$ cat src/rtl/cmd_responder_sclk_if.sv
// ---------------------------------------------------------------------------
// cmd_responder_sclk_if
// Command/response bundle between the PCLK-side initiator and the SCLK-side
// responder (cmd_responder_sclk).
//   req_pclk        initiator request level (asynchronous to SCLK)
//   CMD_REG_pclk    command code, quasi-static while req is high
//   ADDR_REG_pclk   word address, quasi-static
//   WDATA_REG_pclk  write data, quasi-static
//   ABORT_REG_pclk  abort level (asynchronous)
//   ack_sclk        4-phase acknowledge; RDATA/RESP valid while high
//   RDATA_sclk      read data
//   RESP_sclk       1 = error or aborted
//   busy_sclk       responder is executing a command
// ---------------------------------------------------------------------------
interface cmd_responder_sclk_if;
  logic       req_pclk;
  logic [2:0] CMD_REG_pclk;
  logic [9:0] ADDR_REG_pclk;
  logic [9:0] WDATA_REG_pclk;
  logic       ABORT_REG_pclk;
  logic       ack_sclk;
  logic [9:0] RDATA_sclk;
  logic       RESP_sclk;
  logic       busy_sclk;

  modport master (
    output req_pclk, CMD_REG_pclk, ADDR_REG_pclk, WDATA_REG_pclk, ABORT_REG_pclk,
    input  ack_sclk, RDATA_sclk, RESP_sclk, busy_sclk
  );

  modport slave (
    input  req_pclk, CMD_REG_pclk, ADDR_REG_pclk, WDATA_REG_pclk, ABORT_REG_pclk,
    output ack_sclk, RDATA_sclk, RESP_sclk, busy_sclk
  );
endinterface

$ cat src/rtl/cmd_responder_sclk.sv
// ---------------------------------------------------------------------------
// cmd_responder_sclk
// SCLK-domain responder of the GFB command handshake. Synchronizes req_pclk,
// captures the command bundle on the request rising edge, executes it against
// a local word array and answers with a 4-phase ack_sclk carrying RDATA/RESP.
//   SCLK         sole clock
//   RESETn_sclk  asynchronous active-low reset
//   bus          cmd_responder_sclk_if.slave (request bundle in, response out)
// Optional feature macro: GFB_RSP_ABORT_EN -- when defined, ABORT_REG_pclk is
// synchronized and terminates ROW_WRITE / MASS_ERASE early with RESP=1.
// ---------------------------------------------------------------------------
module cmd_responder_sclk #(
  parameter int DEPTH       = 64,  // implemented words
  parameter int ROW_SIZE    = 8,   // words per row, power of 2 dividing DEPTH
  parameter int BUSY_CYCLES = 2    // extra execute cycles for single-word ops
) (
  input logic                SCLK,
  input logic                RESETn_sclk,
  cmd_responder_sclk_if.slave bus
);

  localparam int AW      = (DEPTH > 1) ? $clog2(DEPTH) : 1;
  localparam int CNT_MAX = (DEPTH > BUSY_CYCLES) ? DEPTH : BUSY_CYCLES;
  localparam int CW      = $clog2(CNT_MAX + 1);

  typedef enum logic [2:0] {
    CMD_NOP        = 3'd0,
    CMD_READ       = 3'd1,
    CMD_WRITE      = 3'd2,
    CMD_ROW_WRITE  = 3'd3,
    CMD_ERASE      = 3'd4,
    CMD_MASS_ERASE = 3'd5
  } cmd_e;

  typedef enum logic [1:0] {S_IDLE, S_EXEC, S_DONE} state_e;

  state_e          state, next_state;
  logic            req_s1, req_s2, req_s3;
  logic [1:0]      primed;
  logic            armed;
  logic            start;
  logic            abort_s2;
  logic [2:0]      cmd_q;
  logic [9:0]      addr_q, wdata_q;
  logic [CW-1:0]   cnt;
  logic [9:0]      mem [DEPTH];

  logic            addr_err, finish, fin_err, load_rdata, clr_rdata;
  logic            mem_we;
  logic [AW-1:0]   mem_waddr;
  logic [9:0]      mem_wdata;

  // Request synchronizer and edge detector. The edge detector only arms once
  // a genuine low has travelled through the synchronizer after reset, so a
  // request level that was already high across reset never starts an op.
  always_ff @(posedge SCLK or negedge RESETn_sclk) begin
    if (!RESETn_sclk) begin
      req_s1 <= 1'b0;
      req_s2 <= 1'b0;
      req_s3 <= 1'b0;
      primed <= 2'b00;
      armed  <= 1'b0;
    end else begin
      // NOTE: non-blocking assignments let each stage take the previous
      // stage's old value, which is what makes this a shift chain.
      req_s1 <= bus.req_pclk;
      req_s2 <= req_s1;
      req_s3 <= req_s2;
      primed <= {primed[0], 1'b1};
      armed  <= armed | (primed[1] & ~req_s2);
    end
  end

  assign start = req_s2 & ~req_s3 & armed;

`ifdef GFB_RSP_ABORT_EN
  logic abort_s1;
  always_ff @(posedge SCLK or negedge RESETn_sclk) begin
    if (!RESETn_sclk) begin
      abort_s1 <= 1'b0;
      abort_s2 <= 1'b0;
    end else begin
      abort_s1 <= bus.ABORT_REG_pclk;
      abort_s2 <= abort_s1;
    end
  end
`else
  wire unused_abort = bus.ABORT_REG_pclk;
  assign abort_s2 = 1'b0;
`endif

  assign addr_err = 32'(addr_q) >= DEPTH;

  always_ff @(posedge SCLK or negedge RESETn_sclk) begin
    if (!RESETn_sclk) state <= S_IDLE;
    else              state <= next_state;
  end

  // Next state plus per-cycle execute decisions (finish, error, memory write).
  always_comb begin
    // NOTE: every output of this block gets a default first so no path
    // through the case statements can infer a latch.
    next_state = state;
    finish     = 1'b0;
    fin_err    = 1'b0;
    load_rdata = 1'b0;
    clr_rdata  = 1'b0;
    mem_we     = 1'b0;
    mem_waddr  = '0;
    mem_wdata  = '0;
    unique case (state)
      S_IDLE: if (start) next_state = S_EXEC;
      S_EXEC: begin
        unique case (cmd_q)
          CMD_NOP: finish = 1'b1;
          CMD_READ, CMD_WRITE, CMD_ERASE: begin
            if (addr_err) begin
              finish    = 1'b1;
              fin_err   = 1'b1;
              clr_rdata = (cmd_q == CMD_READ);
            end else if (cnt == CW'(BUSY_CYCLES)) begin
              finish     = 1'b1;
              load_rdata = (cmd_q == CMD_READ);
              mem_we     = (cmd_q != CMD_READ);
              mem_waddr  = addr_q[AW-1:0];
              mem_wdata  = (cmd_q == CMD_WRITE) ? wdata_q : 10'h3FF;
            end
          end
          CMD_ROW_WRITE: begin
            if (addr_err || abort_s2) begin
              finish  = 1'b1;
              fin_err = 1'b1;
            end else begin
              // Row base is aligned, so OR-ing in the offset equals adding it.
              mem_we    = 1'b1;
              mem_waddr = (addr_q[AW-1:0] & ~AW'(ROW_SIZE - 1)) | cnt[AW-1:0];
              mem_wdata = wdata_q;
              finish    = (cnt == CW'(ROW_SIZE - 1));
            end
          end
          CMD_MASS_ERASE: begin
            if (abort_s2) begin
              finish  = 1'b1;
              fin_err = 1'b1;
            end else begin
              mem_we    = 1'b1;
              mem_waddr = cnt[AW-1:0];
              mem_wdata = 10'h3FF;
              finish    = (cnt == CW'(DEPTH - 1));
            end
          end
          default: begin
            finish  = 1'b1;
            fin_err = 1'b1;
          end
        endcase
        if (finish) next_state = S_DONE;
      end
      S_DONE: if (!req_s2) next_state = S_IDLE;
      default: next_state = S_IDLE;
    endcase
  end

  // Bundle capture, execute counter and registered response outputs.
  always_ff @(posedge SCLK or negedge RESETn_sclk) begin
    if (!RESETn_sclk) begin
      cmd_q          <= '0;
      addr_q         <= '0;
      wdata_q        <= '0;
      cnt            <= '0;
      bus.ack_sclk   <= 1'b0;
      bus.RDATA_sclk <= '0;
      bus.RESP_sclk  <= 1'b0;
    end else begin
      if (state == S_IDLE && start) begin
        cmd_q   <= bus.CMD_REG_pclk;
        addr_q  <= bus.ADDR_REG_pclk;
        wdata_q <= bus.WDATA_REG_pclk;
        cnt     <= '0;
      end else if (state == S_EXEC) begin
        cnt <= cnt + 1'b1;
      end
      if (finish) begin
        bus.ack_sclk  <= 1'b1;
        bus.RESP_sclk <= fin_err;
        if (load_rdata)     bus.RDATA_sclk <= mem[addr_q[AW-1:0]];
        else if (clr_rdata) bus.RDATA_sclk <= '0;
      end else if (state == S_DONE && !req_s2) begin
        bus.ack_sclk <= 1'b0;
      end
    end
  end

  // NOTE: the word array has no reset; its contents survive RESETn_sclk and
  // are undefined after power-up, which also lets it map onto RAM.
  always_ff @(posedge SCLK) begin
    if (mem_we) mem[mem_waddr] <= mem_wdata;
  end

  assign bus.busy_sclk = (state == S_EXEC);

endmodule

$ cat src/flat_wrapper.sv
// flat-port wrapper written by rule: the top's interface ports become plain ports
module cmd_responder_sclk_flat 
#(
  parameter int DEPTH       = 64,                      
  parameter int ROW_SIZE    = 8,                                              
  parameter int BUSY_CYCLES = 2                                               
)
  (SCLK, RESETn_sclk, bus_req_pclk, bus_CMD_REG_pclk, bus_ADDR_REG_pclk, bus_WDATA_REG_pclk, bus_ABORT_REG_pclk, bus_ack_sclk, bus_RDATA_sclk, bus_RESP_sclk, bus_busy_sclk);
  cmd_responder_sclk_if bus_i ();
  input logic SCLK;
  input logic RESETn_sclk;
  input wire logic [$bits(bus_i.req_pclk)-1:0] bus_req_pclk;
  input wire logic [$bits(bus_i.CMD_REG_pclk)-1:0] bus_CMD_REG_pclk;
  input wire logic [$bits(bus_i.ADDR_REG_pclk)-1:0] bus_ADDR_REG_pclk;
  input wire logic [$bits(bus_i.WDATA_REG_pclk)-1:0] bus_WDATA_REG_pclk;
  input wire logic [$bits(bus_i.ABORT_REG_pclk)-1:0] bus_ABORT_REG_pclk;
  output wire logic [$bits(bus_i.ack_sclk)-1:0] bus_ack_sclk;
  output wire logic [$bits(bus_i.RDATA_sclk)-1:0] bus_RDATA_sclk;
  output wire logic [$bits(bus_i.RESP_sclk)-1:0] bus_RESP_sclk;
  output wire logic [$bits(bus_i.busy_sclk)-1:0] bus_busy_sclk;
  assign bus_i.req_pclk = bus_req_pclk;
  assign bus_i.CMD_REG_pclk = bus_CMD_REG_pclk;
  assign bus_i.ADDR_REG_pclk = bus_ADDR_REG_pclk;
  assign bus_i.WDATA_REG_pclk = bus_WDATA_REG_pclk;
  assign bus_i.ABORT_REG_pclk = bus_ABORT_REG_pclk;
  assign bus_ack_sclk = bus_i.ack_sclk;
  assign bus_RDATA_sclk = bus_i.RDATA_sclk;
  assign bus_RESP_sclk = bus_i.RESP_sclk;
  assign bus_busy_sclk = bus_i.busy_sclk;
  cmd_responder_sclk #(.DEPTH(DEPTH), .ROW_SIZE(ROW_SIZE), .BUSY_CYCLES(BUSY_CYCLES)) u_core (.SCLK(SCLK), .RESETn_sclk(RESETn_sclk), .bus(bus_i));
endmodule
$ cat config.mk
export PLATFORM = asap7
export DESIGN_NAME = cmd_responder_sclk_flat
export DESIGN_NICKNAME = d
export VERILOG_FILES = /design/src/rtl/cmd_responder_sclk_if.sv /design/src/rtl/cmd_responder_sclk.sv /design/src/flat_wrapper.sv
export SDC_FILE = /design/constraint.sdc
export NUM_CORES = 1
export LEC_CHECK = 0
export BUFFER_PORTS_ARGS = -buffer_cell BUFx2_ASAP7_75t_R
export CORE_ASPECT_RATIO = 1.75
export CORE_UTILIZATION = 45
export CORNER = BC
export DETAILED_ROUTE_END_ITERATION = 10
export MAX_ROUTING_LAYER = M5
export PLACE_DENSITY_LB_ADDON = 0.05
export SKIP_LAST_GASP = 1
export SLEW_MARGIN = 40
export SYNTH_ARGS = -nofsm -noshare
export SYNTH_HDL_FRONTEND = slang
export SYNTH_SLANG_ARGS = --single-unit
$ cat constraint.sdc
# times in ps, capacitances in fF
create_clock -name SCLK -period 780 [get_ports SCLK]
set_input_delay 156 -clock SCLK [delete_from_list [all_inputs] [get_ports SCLK]]
set_output_delay 156 -clock SCLK [all_outputs]
set_load 0.5 [all_outputs]
$ cat asap7_excerpts/config.mk
# From asap7/config.mk (excerpt)
# The design's config.mk overrides what is set with ?=.
export DONT_USE_CELLS          = *x1p*_ASAP7* *xp*_ASAP7*
export DONT_USE_CELLS          += SDF* ICG*
export MIN_ROUTING_LAYER       ?= M2
export MIN_CLK_ROUTING_LAYER   ?= M4
export MAX_ROUTING_LAYER       ?= M7
$ cat asap7_excerpts/tech.lef
# From asap7/lef/asap7_tech_1x_201209.lef (excerpt)
LAYER M1
  TYPE ROUTING ;
  DIRECTION VERTICAL ;
  PITCH 0.036 ;
  WIDTH 0.018 ;
END M1
LAYER M2
  TYPE ROUTING ;
  DIRECTION HORIZONTAL ;
  WIDTH 0.018 ;
  PITCH 0.045 0.036 ;
END M2
LAYER M3
  TYPE ROUTING ;
  DIRECTION VERTICAL ;
  PITCH 0.036 ;
  WIDTH 0.018 ;
END M3
LAYER M4
  TYPE ROUTING ;
  DIRECTION HORIZONTAL ;
  PITCH 0.048 ;
  WIDTH 0.024 ;
END M4
LAYER M5
  TYPE ROUTING ;
  DIRECTION VERTICAL ;
  PITCH 0.048 ;
  WIDTH 0.024 ;
END M5
LAYER M6
  TYPE ROUTING ;
  DIRECTION HORIZONTAL ;
  PITCH 0.064 ;
  WIDTH 0.032 ;
END M6
LAYER M7
  TYPE ROUTING ;
  DIRECTION VERTICAL ;
  PITCH 0.064 ;
  WIDTH 0.032 ;
  TYPE ROUTING ;
  DIRECTION VERTICAL ;
END M7
# From asap7/lef/asap7sc7p5t_28_R_1x_220121a.lef (excerpt)
SITE asap7sc7p5t
  CLASS CORE ;
  SIZE 0.054 BY 0.270 ;
END asap7sc7p5t
$ cat asap7_excerpts/setRC.tcl
# From asap7/setRC.tcl (excerpt)
# Resistance in kohm and capacitance in fF, per um of wire. Final timing uses extracted values instead.
set_layer_rc -layer M2 -resistance 4.62311E-02 -capacitance 1.84542E-01
set_layer_rc -layer M3 -resistance 3.63251E-02 -capacitance 1.53955E-01
set_layer_rc -layer M4 -resistance 2.03083E-02 -capacitance 1.89434E-01
set_layer_rc -layer M5 -resistance 1.93005E-02 -capacitance 1.71593E-01
set_layer_rc -layer M6 -resistance 1.18619E-02 -capacitance 1.76146E-01
set_layer_rc -layer M7 -resistance 1.25311E-02 -capacitance 1.47030E-01
set_wire_rc -signal -resistance 3.23151E-02 -capacitance 1.73323E-01
set_wire_rc -clock -resistance 5.13971E-02 -capacitance 1.44549E-01
$ cat asap7_excerpts/cells.lib
/* An excerpt, not the whole library; the values are those that the flow read. It holds, for a
   selection of cell families, the type with the most instances after synthesis of run 1. Some cells
   of the worst setup path after synthesis of run 1 are included. Some of that path's arcs have
   their delay table, with only the index points near the path's slews and loads. Further tables are
   examples, with their first few index points only. Units and nominal conditions, the same in each
   file, are given once. Everything else is left out. */
/* asap7/lib/NLDM/asap7sc7p5t_AO_RVT_FF_nldm_211120.lib.gz */
library (asap7sc7p5t_AO_RVT_FF_nldm_211120) {
  delay_model : table_lookup;
  capacitive_load_unit (1,ff);
  leakage_power_unit : "1pW";
  time_unit : "1ps";
  voltage_unit : "1V";
  input_threshold_pct_fall : 50;
  input_threshold_pct_rise : 50;
  nom_temperature : 0;
  nom_voltage : 0.77;
  output_threshold_pct_fall : 50;
  output_threshold_pct_rise : 50;
  slew_lower_threshold_pct_fall : 10;
  slew_lower_threshold_pct_rise : 10;
  slew_upper_threshold_pct_fall : 90;
  slew_upper_threshold_pct_rise : 90;
  operating_conditions (PVT_0P77V_0C) {
    process : 1;
    temperature : 0;
    voltage : 0.77;
  }
  cell (AOI21x1_ASAP7_75t_R) {
    area : 0.11664;
    leakage_power () {
      value : 80.7926;
    }
    pin (Y) {
      direction : output;
      function : "(!A1 * !B) + (!A2 * !B)";
      max_capacitance : 23.04;
    }
    pin (A1) {
      direction : input;
      capacitance : 1.23979;
    }
    pin (A2) {
      direction : input;
      capacitance : 1.08977;
    }
    pin (B) {
      direction : input;
      capacitance : 1.24162;
    }
  }
}
/* asap7/lib/NLDM/asap7sc7p5t_INVBUF_RVT_FF_nldm_220122.lib.gz */
library (asap7sc7p5t_INVBUF_RVT_FF_nldm_211120) {
  lu_table_template (delay_template_7x7_x1) {
    variable_1 : input_net_transition;
    variable_2 : total_output_net_capacitance;
  }
  cell (BUFx2_ASAP7_75t_R) {
    area : 0.0729;
    leakage_power () {
      value : 86.9786;
    }
    pin (Y) {
      direction : output;
      function : "A";
      max_capacitance : 92.16;
      timing () {
        related_pin : "A";
        timing_sense : positive_unate;
        timing_type : combinational;
        cell_rise (delay_template_7x7_x1) {
          index_1 ("5, 10, 20, 40");
          index_2 ("5.76, 11.52, 23.04");
          values ( \
            "19.2469, 27.0069, 42.2618", \
            "20.7855, 28.5441, 43.7948", \
            "23.4934, 31.2509, 46.5124", \
            "27.2907, 35.1222, 50.3904" \
          );
        }
      }
    }
    pin (A) {
      direction : input;
      capacitance : 0.577042;
    }
  }
  cell (INVx1_ASAP7_75t_R) {
    area : 0.04374;
    pin (Y) {
      direction : output;
      function : "!A";
      max_capacitance : 46.08;
      timing () {
        related_pin : "A";
        timing_sense : negative_unate;
        timing_type : combinational;
        cell_rise (delay_template_7x7_x1) {
          index_1 ("10, 20, 40, 80");
          index_2 ("0.72, 1.44, 2.88");
          values ( \
            "6.61307, 8.77241, 12.5882", \
            "8.68634, 11.5546, 16.0743", \
            "11.5826, 15.3862, 21.4407", \
            "15.5679, 20.7902, 28.861" \
          );
        }
      }
    }
    pin (A) {
      direction : input;
      capacitance : 0.683716;
    }
  }
}
/* asap7/lib/NLDM/asap7sc7p5t_SIMPLE_RVT_FF_nldm_211120.lib.gz */
library (asap7sc7p5t_SIMPLE_RVT_FF_nldm_250407) {
  lu_table_template (delay_template_7x7) {
    variable_1 : input_net_transition;
    variable_2 : total_output_net_capacitance;
  }
  cell (AND3x1_ASAP7_75t_R) {
    area : 0.08748;
    cell_leakage_power : 64.4823;
    leakage_power () {
      value : 64.4823;
    }
    pin (Y) {
      direction : output;
      function : "(A * B * C)";
      max_capacitance : 46.08;
    }
    pin (A) {
      direction : input;
      capacitance : 0.653322;
    }
    pin (B) {
      direction : input;
      capacitance : 0.612447;
    }
    pin (C) {
      direction : input;
      capacitance : 0.645417;
    }
  }
  cell (NAND2x1_ASAP7_75t_R) {
    area : 0.08748;
    pin (Y) {
      direction : output;
      function : "(!A) + (!B)";
      max_capacitance : 46.08;
      timing () {
        related_pin : "B";
        timing_sense : negative_unate;
        timing_type : combinational;
        cell_fall (delay_template_7x7) {
          index_1 ("10, 20");
          index_2 ("2.88, 5.76, 11.52");
          values ( \
            "11.0664, 16.9149, 28.5445", \
            "13.8238, 19.9753, 31.6101" \
          );
        }
      }
    }
    pin (A) {
      direction : input;
      capacitance : 1.07898;
    }
    pin (B) {
      direction : input;
      capacitance : 1.08055;
    }
  }
}
/* asap7/lib/NLDM/asap7sc7p5t_SEQ_RVT_FF_nldm_220123.lib */
library (asap7sc7p5t_SEQ_RVT_FF_nldm_220123) {
  lu_table_template (delay_template_7x7) {
    variable_1 : input_net_transition;
    variable_2 : total_output_net_capacitance;
  }
  power_lut_template (passive_power_template_7x1) {
    variable_1 : input_transition_time;
  }
  cell (DFFASRHQNx1_ASAP7_75t_R) {
    area : 0.37908;
    pin (QN) {
      direction : output;
      function : "IQN";
      max_capacitance : 46.08;
      timing () {
        related_pin : "CLK";
        timing_sense : non_unate;
        timing_type : rising_edge;
        cell_fall (delay_template_7x7) {
          index_1 ("5, 10");
          index_2 ("1.44, 2.88");
          values ( \
            "40.4407, 46.7566", \
            "41.9779, 48.2945" \
          );
        }
      }
    }
    pin (CLK) {
      direction : input;
      capacitance : 0.503152;
    }
    pin (D) {
      direction : input;
      capacitance : 0.623429;
    }
    pin (RESETN) {
      direction : input;
      capacitance : 0.802909;
    }
    pin (SETN) {
      direction : input;
      capacitance : 1.16446;
    }
    ff (IQN,IQNN) {
      clear : "!SETN";
      clocked_on : "CLK";
      next_state : "!D";
      preset : "!RESETN";
    }
  }
  cell (DFFHQNx1_ASAP7_75t_R) {
    area : 0.2916;
    leakage_power () {
      value : 150.698;
    }
    pin (QN) {
      direction : output;
      function : "IQN";
      max_capacitance : 46.08;
    }
    pin (CLK) {
      direction : input;
      capacitance : 0.52201;
      internal_power () {
        when : "(!D * !QN)";
        fall_power (passive_power_template_7x1) {
          index_1 ("5, 10");
          values ( \
            "0.729938, 0.724046" \
          );
        }
      }
    }
    pin (D) {
      direction : input;
      capacitance : 0.62135;
    }
    ff (IQN,IQNN) {
      clocked_on : "CLK";
      next_state : "!D";
    }
  }
}
# == After elaboration in Yosys (flattened, before gate mapping) ==
# Memory sizes are Yosys's and may differ from the RTL's.
# Cells that the tools add are included.
# Widths: inputs -> output; s select.
# classes
addsub,1
order_cmp,1
eq_ne,14
n_mux,44
n_bitwise,7
n_reduce_logical,13
# ops
operator,count
$mux 10,7
$pmux 10 s3,1
$mux 6,4
$mux 1,22
$pmux 6 s3,1
$mux 7,2
$ge 10x7->1 const B,1
$add 7x1->7 const B,1
$eq 7x2->1 const B,1
$eq 7x3->1 const B,1
$eq 7x6->1 const B,1
$eq 3x2->1 const B,2
$eq 3x3->1 const B,2
$mux 2,3
$or 6x6->6,1
$pmux 1 s3,2
$pmux 2 s3,1
$reduce_bool 2->1,3
$ne 2x1->1 const B,2
$reduce_or 4->1,1
$and 1x1->1,3
$eq 3x1->1 const B,1
$logic_not 3->1,1
$ne 3x1->1 const B,1
13 further kinds,15
# word_totals
register_bits,50
ram_bits,640
input_bits,27
out_inout_bits,13
elab_cells,94
n_memories,1
# memory_table
memory,words,width,read_ports,rd_clocked_by_memory_dff,wr,line_no,text
u_core.mem,64,10,1,0,1,cmd_responder_sclk.sv:46,logic [9:0] mem [DEPTH];

# == Logic depth before layout (Yosys ltp) ==
# Gate-level depths: netlist of run 1.
# logic_depth
depth_word,7
depth_mapped,12
depth_no_buf,8

# == Worst setup path before layout of run 1 ==
# No wires, ideal clock.
# synth_path
kind,register to output
start,reg u_core.state[0]
end,out bus_busy_sclk
t_arrival_ps,156.2
required_time_ps,624.0
path_slack_ps,467.8
stages_incl_launch_ff,7
path_buffers,3
path_cell_list,DFFASRHQNx1 -> INVx1 -> NAND2x1 -> INVx1 -> BUFx2 -> BUFx2 -> BUFx2
# synth_via
elab_chain_len,1
# synth_rtl
item,line_no,text
"start, declared",cmd_responder_sclk.sv:37,"state_e state, next_state;"
"start signal, assigned",cmd_responder_sclk.sv:96,else state <= next_state;
$eq 2x1->1,cmd_responder_sclk.sv:200,assign bus.busy_sclk = (state == S_EXEC);
"end, declared",flat_wrapper.sv:20,output wire logic [$bits(bus_i.busy_sclk)-1:0] bus_busy_sclk;
# Every way passes these cells.

# == Final worst setup path of run 1 ==
# layout_path
start,reg u_core.addr_q[7]
end,mem u_core.mem[52][0]
# layout_via
elab_chain_len,6
elab_cells_between_ends,15
classes_between,1 x order compare; 14 x mux
# layout_rtl
item,line_no,text
"start, declared",cmd_responder_sclk.sv:44,"logic [9:0] addr_q, wdata_q;"
"start signal, assigned",cmd_responder_sclk.sv:177,addr_q <= bus.ADDR_REG_pclk;
$ge 10x7->1 (*),cmd_responder_sclk.sv:92,assign addr_err = 32'(addr_q) >= DEPTH;
"$mux 1, on equally long branches","cmd_responder_sclk.sv:130, cmd_responder_sclk.sv:117",
$pmux 1 s3,cmd_responder_sclk.sv:114,unique case (cmd_q)
$mux 1,cmd_responder_sclk.sv:111,unique case (state)
$mux 1,cmd_responder_sclk.sv:197,if (mem_we) mem[mem_waddr] <= mem_wdata;
$mux 1 (implied by the code),cmd_responder_sclk.sv:197,
"end, declared",cmd_responder_sclk.sv:46,
# Mark *: on every way between the ends. The rest lies on a longest branch, timed or not.

# == Cells and area after synthesis of run 1, for the excerpt's cell types ==
# synth_cells_by_type
cell_type,count,area_um2
DFFHQNx1,640,186.624
AOI21x1,428,49.922
AND3x1,408,35.692
BUFx2,332,24.203
INVx1,200,8.748
NAND2x1,141,12.335
DFFASRHQNx1,50,18.954
other types (37),1582,167.335
all cells,3781,503.812

# == Worst setup path after synthesis of run 1, arc by arc ==
# No wires, ideal clock.
# synth_launch
kind,register to output
launch_clk_at_ps,0.0
# synth_path_arcs
cell_type,pins,edges,input_transition_ps,fanout,load_fF,cell_delay_ps,t_out_ps
DFFASRHQNx1,CLK->QN,rise->fall,0.0,4,2.47,43.4,43.4
INVx1,A->Y,fall->rise,24.6,3,2.36,15.5,59.0
NAND2x1,B->Y,rise->fall,19.8,5,3.04,14.1,73.1
INVx1,A->Y,fall->rise,19.3,2,1.21,10.5,83.6
BUFx2,A->Y,rise->rise,12.6,10,6.88,23.0,106.6
BUFx2,A->Y,rise->rise,23.3,10,6.23,24.8,131.3
BUFx2,A->Y,rise->rise,21.6,10,6.56,24.9,156.2
# synth_capture
t_arrival_ps,156.2
required_time_ps,624.0
path_slack_ps,467.8

==> results of run 1 <==
## power by group
| group | switching (W) | internal, W | total [W] |
|---|---|---|---|
| registers | 0.0000600 | 0.00138 | 0.00144 |
| logic | 0.000901 | 0.000543 | 0.00144 |
| clock network | 0.000493 | 0.000710 | 0.00120 |
| total | 0.00145 | 0.00264 | 0.00409 |
## worst max path at each step
stage                                             from                          end  cells after the start
final                     u_core.addr_q[7]$_DFFE_PN0P_  u_core.mem[52][0]$_DFFE_PP_                      9
after global routing       u_core.state[0]$_DFFE_PN0P_  u_core.mem[54][1]$_DFFE_PP_                      8
after CTS                  u_core.state[0]$_DFFE_PN0P_                bus_busy_sclk                      4
after detailed placement   u_core.cmd_q[2]$_DFFE_PN0P_  u_core.mem[23][8]$_DFFE_PP_                      8
after global placement     u_core.state[0]$_DFFE_PN0P_  u_core.mem[58][3]$_DFFE_PP_                      9
after floorplan            u_core.state[0]$_DFFE_PN0P_                bus_busy_sclk                      6
## layout make-up
| class | instances | area (um2) |
|---|---|---|
| fill | 5542 | 588 |
| multi-input combinational | 2496 | 258 |
| sequential | 690 | 206 |
| clock buffer | 50 | 18.3 |
| timing repair buffer | 118 | 15.6 |
| tap | 408 | 11.9 |
| inverter | 202 | 8.89 |
| tie | 51 | 2.23 |
| clock inverter | 11 | 1.08 |
## registers in the layout, indices dropped and copies added (netlist names), 2 cells and up
name and cells:
u_core.state 2, u_core.wdata_q 10, u_core.mem 640, u_core.bus.RDATA_sclk 10, u_core.cnt 7, u_core.primed 2
u_core.addr_q 10, u_core.cmd_q 3
## through the flow
step	total power, W	setup slack [ps]	util [%]
5_1_grt	0.00417	295	47.0
2_1_floorplan	0.00262	468	-
4_1_cts	0.00406	330	46.7
3_5_place_dp	0.00290	333	44.9
3_3_place_gp	0.00286	299	44.5
6_report	0.00409	303	47.0
## placed cells by master, fill, tap and decap left out, types with 20 or more instances in the layout
| master | n |
|---|---|
| BUFx3 | 35 |
| NAND2x1 | 140 |
| OA21x2 | 205 |
| OR3x1 | 102 |
| OAI21x1 | 118 |
| BUFx6f | 24 |
| AO221x1 | 71 |
| BUFx2 | 42 |
| AOI21x1 | 428 |
| AND4x1 | 20 |
| BUFx24 | 34 |
| NAND2x2 | 37 |
| DFFASRHQNx1 | 50 |
| AND2x2 | 228 |
| TIEHIx1 | 51 |
| OA211x2 | 160 |
| AOI221x1 | 40 |
| AO21x1 | 328 |
| OR4x1 | 105 |
| DFFHQNx1 | 640 |
| NOR2x1 | 42 |
| AND3x1 | 408 |
| INVx1 | 200 |
## critical path: cells and delay by family, from the launching register on
family	cells	cell delay (ps)
AOI/OAI and AO/OA	3	88
buffers and inverters	2	58
DFF	1	50
and+or+nand+nor	4	191
## logic make-up after synthesis
kind of cell | count (synthesis) | share of synthesized area (%)
and+or+nand+nor | 1115 | 20.4
buffers and inverters | 594 | 7.97
DFF | 690 | 40.8
xor gates and xnor gates | 1 | 0.0318
other | 1 | 0.00868
AOI/OAI and AO/OA | 1380 | 30.8
## per-layer routing
metal,vias up,wire (um)
M1,12941,-
M2,20638,4950
M3,1857,7840
M4,170,982
M5,0,420
M6,0,0
M7,-,0
==> results.txt, run 1 <==
outcome: finished clean
CP arrival: 538 ps
FP Rows: 163
HP Start: u_core.primed[0]$_DFF_PN0_
Tmin final: 477 ps
First-pass DRT Iterations: 6
Non-Filler Instances: 4026
post-CTS setup repair buffer count: 0
Mean Syn Cell Area: 0.133 um2
Setup crit end kind: flip-flop
Max-slew headroom: 35.2%
top-count cell post-synth: DFFHQNx1
worst flop-to-flop path endpoint: u_core.mem[52][0]$_DFFE_PP_
crit path cell chain: AND4x1 -> AND5x1 -> NOR3x1 -> AO32x1 -> OA211x2 -> BUFx6f -> BUFx16f -> NAND2x2 -> AOI21x1
Vias: 35606
Tightest Pin Transition: 207 ps
GRT M2 Usage: 28.0%
Worst-path clk slew: 14 ps
Critical Path Source Type: flip-flop
Max Cap Viol: 0
Non-Filler Cell Area, Final: 522 um2
Post-route DRC: 0
gr busiest metal: M3
Post-DP HPWL: 9100 um
core area: 1110 um2
cells after synthesis: 3781
Worst-Skew Late Latency: 71 ps
CP Class: flip-flop to flip-flop
worst reg2reg setup slack: 303 ps
share of post-route cells with drive strength above 1: 23.7%
Slowest cell on crit path: AND4x1
initial DRC count: 860
port bufs: 38
post-synth top area cell: DFFHQNx1
die width: 27.3 um
# IOs: 40
worst-path fanout max: 49
vias per cell: 8.84
H-tree levels: 2
synth top area cells: DFFHQNx1, AOI21x1, AND3x1
most frequent cells after synthesis: DFFHQNx1, AOI21x1, AND3x1, BUFx2, AO21x1
GR Util M4: 1.84%
Fin Hold WS: 31.4 ps
die height: 46.3 um
post-synthesis cell area: 504 um2
most common flop cell mapped by yosys: DFFHQNx1
CP Data Required Time: 842 ps
aggregate global-route resource usage: 17.2%
Pleak: 364 nW
Max Slew Vio Count: 0
first-pass GRT wire length: 20200 um
Clock Skew: 9.10 ps
worst hold endpoint: u_core.primed[1]$_DFF_PN0_
Tcrit/Tclk final: 61.1%
n_diodes: 0
vias in the first global route: 31350
Root Driver: BUFx16f
gp weighted congestion: 0.653
CTS Sinks: 690
Seq cells post-synth: 690
post-synthesis sequential area ratio: 40.8%
remaining global-route overflow: 0
Max VDD drop: 3.40 mV
nets: 3621
Fmax: 2100 MHz
Routed WL: 14200 um
RR Startpoint: u_core.addr_q[7]$_DFFE_PN0P_
endpoints failing setup: 0
RSZ-0062 raised after global routing: no
Synth Warn #: 1
placed instance count: 3951
largest net degree at the start of global routing: 95
post-synth cell types: 44
Yosys top cell area share: 37.0%
Largest stage delay, worst path: 77 ps
async set or reset register ratio after synthesis: 7.25%
TritonCTS clock tree: built
Initial Util: 45.4%
DR WL/cell: 3.52 um
Cell Area, Placed: 499 um2
die area: 1260 um2
total CTS buffers: 35
hold-fix buffers at CTS: 0
antenna-violating nets left: 0
Hold Vio Cnt, Final: 0
setup TNS: 0 ps
Syn-to-layout area delta: 3.56%
pwr/cell area: 7840 nW/um2
M3 Use GR: 30.6%
post-CTS sizing: 0
Worst Hold Class: flip-flop to flip-flop
R2R cell count: 9
hold depth: 1
clk buf depth: 3
(Power assumes the default switching activity.)
==> run 2: changes to the inputs <==
clock period = 490 ps   (was 780 ps; I/O delays follow)
==> run 2 against run 1 <==
Critical path depth is 1 lower; hold slack worse by 5.1 ps; clock power is 58% higher; first-iteration DRC count is 18% higher; via count is 0.75% higher; worst setup slack worse by 260 ps; global-route usage is 0.30 points higher.
==> results.txt, run 2 (same netlist as run 1, synthesis figures left out) <==
Tmin final: 444 ps (was 477 ps)
pwr/cell area: 12400 nW/um2 (was 7840 nW/um2)
TritonCTS clock tree: built (unchanged)
Fmax: 2250 MHz (was 2100 MHz)
Max Cap Viol: 0 (unchanged)
post-CTS sizing: 0 (unchanged)
Tightest Pin Transition: 193 ps (was 207 ps)
hold-fix buffers at CTS: 0 (unchanged)
first-pass GRT wire length: 20600 um (was 20200 um)
die width: 27.3 um (unchanged)
FP Rows: 163 (unchanged)
commonest non-fill, non-tap cell in the layout: DFFHQNx1 (unchanged)
die height: 46.3 um (unchanged)
aggregate global-route resource usage: 17.5% (was 17.2%)
First-pass DRT Iterations: 4 (was 6)
Clock Skew: 11.8 ps (was 9.10 ps)
most frequent cells in the layout: DFFHQNx1, AOI21x1, AND3x1 (unchanged)
initial DRC count: 1015 (was 860)
Setup crit end kind: flip-flop (unchanged)
Max-slew headroom: 39.7% (was 35.2%)
Largest stage delay, worst path: 63 ps (was 77 ps)
clk buf depth: 3 (unchanged)
Util after Layout: 47.1% (was 47.0%)
antenna-violating nets left: 0 (unchanged)
worst reg2reg setup slack: 46 ps (was 303 ps)
CTS Sinks: 690 (unchanged)
total CTS buffers: 35 (unchanged)
Fin Hold WS: 26.3 ps (was 31.4 ps)
max FFs per register: 640 (unchanged)
# IOs: 40 (unchanged)
gp weighted congestion: 0.653 (about the same)
Routed WL: 14500 um (was 14200 um)
CP Data Required Time: 547 ps (was 842 ps)
nets: 3659 (was 3621)
largest net degree at the start of global routing: 116 (was 95)
CP Class: flip-flop to flip-flop (unchanged)
Hold Vio Cnt, Final: 0 (unchanged)
Max VDD drop: 5.36 mV (was 3.40 mV)
RSZ-0062 raised after global routing: no (unchanged)
Post-DP HPWL: 9860 um (was 9100 um)
CP arrival: 502 ps (was 538 ps)
Critical Path Source Type: flip-flop (unchanged)
vias in the first global route: 31425 (was 31350)
M2 Wirelength: 5120 um (was 4950 um)
Initial Util: 45.4% (unchanged)
outcome: finished clean (unchanged)
M4 wire length: 1010 um (was 982 um)
H-tree levels: 2 (unchanged)
endpoints failing setup: 0 (unchanged)
Worst-Skew Late Latency: 73 ps (was 71 ps)
Worst path top cell family by delay: buffers and inverters (was simple AND/OR/NAND/NOR gates)
Root Driver: BUFx16f (unchanged)
Pleak: 364 nW (about the same)
remaining global-route overflow: 0 (unchanged)
Syn-to-layout area delta: 3.73% (was 3.56%)
post-CTS setup repair buffer count: 0 (unchanged)
port bufs: 38 (unchanged)
core area: 1110 um2 (unchanged)
setup TNS: 0 ps (unchanged)
n_diodes: 0 (unchanged)
WP buf/inv: 4 (was 2)
Tcrit/Tclk final: 90.7% (was 61.1%)
Pwr Total: 0.00649 W (was 0.00409 W)
worst-path fanout max: 62 (was 49)
Post-route DRC: 0 (unchanged)
die area: 1260 um2 (unchanged)
Max Slew Vio Count: 0 (unchanged)
Biggest register: u_core.mem (unchanged)
Slowest cell on crit path: INVx1 (was AND4x1)
crit path cell chain: INVx1 -> NAND2x1 -> INVx1 -> BUFx6f -> OA211x2 -> BUFx6f -> NAND2x2 -> AO21x1 (was AND4x1 -> AND5x1 -> NOR3x1 -> AO32x1 -> OA211x2 -> BUFx6f -> BUFx16f -> NAND2x2 -> AOI21x1)
wire length on M3: 7890 um (was 7840 um)
share of post-route cells with drive strength above 1: 24.4% (was 23.7%)
DR WL/cell: 3.56 um (was 3.52 um)
Worst-path clk slew: 20 ps (was 14 ps)
Worst Hold Class: input port to flip-flop (was flip-flop to flip-flop)
Vias: 35873 (was 35606)
vias per cell: 8.83 (was 8.84)
==> run 2: final cells by class <==
type | count | area, um2
fillers | 5512 | 587
multi-input cells | 2496 | 258
flip-flops and latches | 690 | 206
clock buffers | 53 | 18.1
repair buffers | 156 | 16.6
well taps | 408 | 11.9
inverters | 202 | 8.89
tie cells | 51 | 2.23
clock inverters | 8 | 1.20
==> run 2: power breakdown <==
group / total (W) / switching (W) / internal (W)
Sequential: 0.00229 / 0.0000855 / 0.00220
Clock: 0.00189 / 0.000787 / 0.00111
Combinational: 0.00231 / 0.00145 / 0.000861
Total: 0.00649 / 0.00232 / 0.00417
==> run 2: through the flow <==
step / area (um2) / cells / setup slack, ps
after floorplan: 506 / 3831 / 209
after global placement: 501 / 3996 / 89.4
after global routing: 523 / 4064 / 47.3
after CTS: 521 / 4059 / 84.2
final: 523 / 4064 / 45.8
after detailed placement: 502 / 3998 / 85.6
==> run 2: worst register-to-register path, stage delays in order (launching register included) <==
cell and delay (ps):
DFFASRHQNx1 51, INVx1 16, NAND2x1 43, INVx1 66
BUFx6f 46, OA211x2 41, BUFx6f 24, NAND2x2 117
AO21x1 26
==> run 2: path summary, 6_finish.rpt <==
check / end / cells past startpoint / start
setup / recovery: u_core.mem[57][5]$_DFFE_PP_ / 8 / u_core.state[0]$_DFFE_PN0P_
hold / removal: u_core.req_s1$_DFF_PN0_ / 1 / bus_req_pclk
setup reg to reg: u_core.mem[57][5]$_DFFE_PP_ / 8 / u_core.state[0]$_DFFE_PN0P_
hold reg to reg: u_core.primed[1]$_DFF_PN0_ / 1 / u_core.primed[0]$_DFF_PN0_
max in group asynchronous: u_core.bus.RDATA_sclk[0]$_DFFE_PN0P_ / 2 / RESETn_sclk
min in group asynchronous: u_core.req_s1$_DFF_PN0_ / 1 / RESETn_sclk
==> run 2: per-layer routing <==
| layer | track usage, % | share of wire [%] | vias to the layer above |
|---|---|---|---|
| M1 | - | - | 13017 |
| M4 | 2.10 | 7.0 | 187 |
| M6 | - | 0 | 0 |
| M7 | - | 0 | - |
| M5 | 2.71 | 3.0 | 0 |
| M3 | 30.7 | 55 | 1900 |
| M2 | 29.0 | 35 | 20769 |
==> run 3: changes to the inputs <==
CORE_UTILIZATION = 55   (was 45)
==> run 3 against run 2 <==
Routed wire length fell by 6.4%; flip-flop and latch count did not move; die area fell by 17%; worst setup slack improved by 15 ps; clock-buffer cell count rose by 2; utilization rose by 9.2 points; sequential power barely moved; via count fell by 0.13%; hold slack improved by 0.45 ps; clock skew fell by 3.1 ps; fmax rose by 3.4%.
==> results.txt, run 3 (same netlist as run 1, synthesis figures left out) <==
outcome: finished clean (unchanged)
Hold Vio Cnt, Final: 0 (unchanged)
Clock Skew: 8.65 ps (was 11.8 ps)
FP Rows: 147 (was 163)
Biggest register: u_core.mem (unchanged)
TritonCTS clock tree: built (unchanged)
placed instance count: 3856 (was 3998)
most frequent cells in the layout: DFFHQNx1, AOI21x1, AND3x1 (unchanged)
fillers: 4603 (was 5512)
Max-slew headroom: 32.6% (was 39.7%)
die area: 1050 um2 (was 1260 um2)
H-tree levels: 2 (unchanged)
remaining global-route overflow: 0 (unchanged)
die height: 42.0 um (was 46.3 um)
pwr/cell area: 11800 nW/um2 (was 12400 nW/um2)
setup TNS: 0 ps (unchanged)
RSZ-0062 raised after global routing: no (unchanged)
Worst-Skew Late Latency: 76 ps (was 73 ps)
clk buf depth: 3 (unchanged)
DP Worst Slack: 96.2 ps (was 85.6 ps)
largest net degree at the start of global routing: 116 (unchanged)
Post-route DRC: 0 (unchanged)
# IOs: 40 (unchanged)
Worst-path clk slew: 16 ps (was 20 ps)
Tcrit/Tclk final: 87.7% (was 90.7%)
Max Slew Vio Count: 0 (unchanged)
nets: 3628 (was 3659)
Max VDD drop: 5.55 mV (was 5.36 mV)
Tightest Pin Transition: 216 ps (was 193 ps)
post-CTS sizing: 0 (unchanged)
Non-Filler Instances: 3920 (was 4064)
Setup crit end kind: flip-flop (unchanged)
first-pass GRT wire length: 19600 um (was 20600 um)
Root Driver: BUFx8 (was BUFx16f)
Non-Filler Cell Area, Final: 511 um2 (was 523 um2)
worst-path fanout max: 61 (was 62)
aggregate global-route resource usage: 19.8% (was 17.5%)
CP Data Required Time: 553 ps (was 547 ps)
hold-fix buffers at CTS: 0 (unchanged)
gp weighted congestion: 0.692 (was 0.653)
CP Class: flip-flop to flip-flop (unchanged)
n_diodes: 0 (unchanged)
final worst setup slack: 60.4 ps (was 45.8 ps)
core area: 907 um2 (was 1110 um2)
Max Cap Viol: 0 (unchanged)
port bufs: 38 (unchanged)
Fmax: 2330 MHz (was 2250 MHz)
Pleak: 354 nW (was 364 nW)
vias per cell: 9.14 (was 8.83)
Critical Path Source Type: flip-flop (unchanged)
Syn-to-layout area delta: 1.37% (was 3.73%)
Routed WL: 13500 um (was 14500 um)
Worst Hold Class: input port to flip-flop (unchanged)
First-pass DRT Iterations: 6 (was 4)
FF+latch area: 206 um2 (unchanged)
commonest non-fill, non-tap cell in the layout: DFFHQNx1 (unchanged)
post-CTS setup repair buffer count: 0 (unchanged)
DR WL/cell: 3.45 um (was 3.56 um)
antenna-violating nets left: 0 (unchanged)
die width: 24.9 um (was 27.3 um)
Post-DP HPWL: 8910 um (was 9860 um)
max FFs per register: 640 (unchanged)
CP arrival: 492 ps (was 502 ps)
endpoints failing setup: 0 (unchanged)
CTS Sinks: 690 (unchanged)
Cell Area, Placed: 496 um2 (was 502 um2)
Vias: 35826 (was 35873)
vias in the first global route: 31510 (was 31425)
Tmin final: 430 ps (was 444 ps)
Pwr Total: 0.00603 W (was 0.00649 W)
initial DRC count: 837 (was 1015)
share of post-route cells with drive strength above 1: 23.8% (was 24.4%)
Initial Util: 55.6% (was 45.4%)
area of the multi-input gates: 258 um2 (unchanged)
total CTS buffers: 34 (was 35)
-- run 3: changes by cell type in the layout (fill, tap and decap cells not counted), moves of 2 or more --
cell          delta
BUFx24          -33
BUFx3           -27
BUFx16f         +23
BUFx8            +6
BUFx4f           +3
BUFx12           -2
CKINVDCx5p33     -2
-- run 3: power breakdown --
part           switching, W  total (W)  internal, W
Clock              0.000761    0.00153     0.000769
Combinational       0.00140    0.00221     0.000815
Sequential        0.0000854    0.00229      0.00220
-- run 3: area by class of cell --
| class | count | share of cell area, % |
|---|---|---|
| Multi-Input combinational cell | 2496 | 50.5 |
| Sequential cell | 690 | 40.3 |
| Clock buffer | 55 | 2.65 |
| Timing Repair Buffer | 126 | 2.55 |
| Inverter | 202 | 1.74 |
| Tap cell | 294 | 1.68 |
| Tie cell | 51 | 0.437 |
| Clock inverter | 6 | 0.148 |
-- run 3: routing by layer --
| layer | wire length (um) | track usage (%) |
|---|---|---|
| M3 | 7370 | 34.9 |
| M5 | 396 | 3.15 |
| M7 | 0 | - |
| M6 | 0 | - |
| M2 | 4700 | 33.2 |
| M4 | 1060 | 1.80 |
-- run 3: worst max-delay path, cell delays in order (launching register included) --
cell and delay, ps:
DFFASRHQNx1 71, INVx1 28, OR5x1 53, AO21x1 24
OA31x2 27, OA211x2 37, BUFx6f 19, NAND2x2 65
OA21x2 26
-- run 3: worst paths after layout --
path | startpoint | endpoint | slack [ps] | cells after the start
setup / recovery | u_core.cmd_q[2]$_DFFE_PN0P_ | u_core.mem[31][0]$_DFFE_PP_ | 60 | 8
hold / removal | bus_req_pclk | u_core.req_s1$_DFF_PN0_ | 27 | 1
setup reg to reg | u_core.cmd_q[2]$_DFFE_PN0P_ | u_core.mem[31][0]$_DFFE_PP_ | 60 | 8
hold reg to reg | u_core.req_s1$_DFF_PN0_ | u_core.req_s2$_DFF_PN0_ | 31 | 1
max in group asynchronous | RESETn_sclk | u_core.bus.RDATA_sclk[2]$_DFFE_PN0P_ | 404 | 2
min in group asynchronous | RESETn_sclk | u_core.primed[1]$_DFF_PN0_ | 29 | 1
-- run 3: metrics by stage --
stage | util, % | hold WS, ps
after floorplan | - | 30.8
after global placement | 54.6 | 32.0
after detailed placement | 54.7 | 32.1
after CTS | 56.2 | 22.0
after global routing | 56.3 | 22.1
final | 56.3 | 26.7
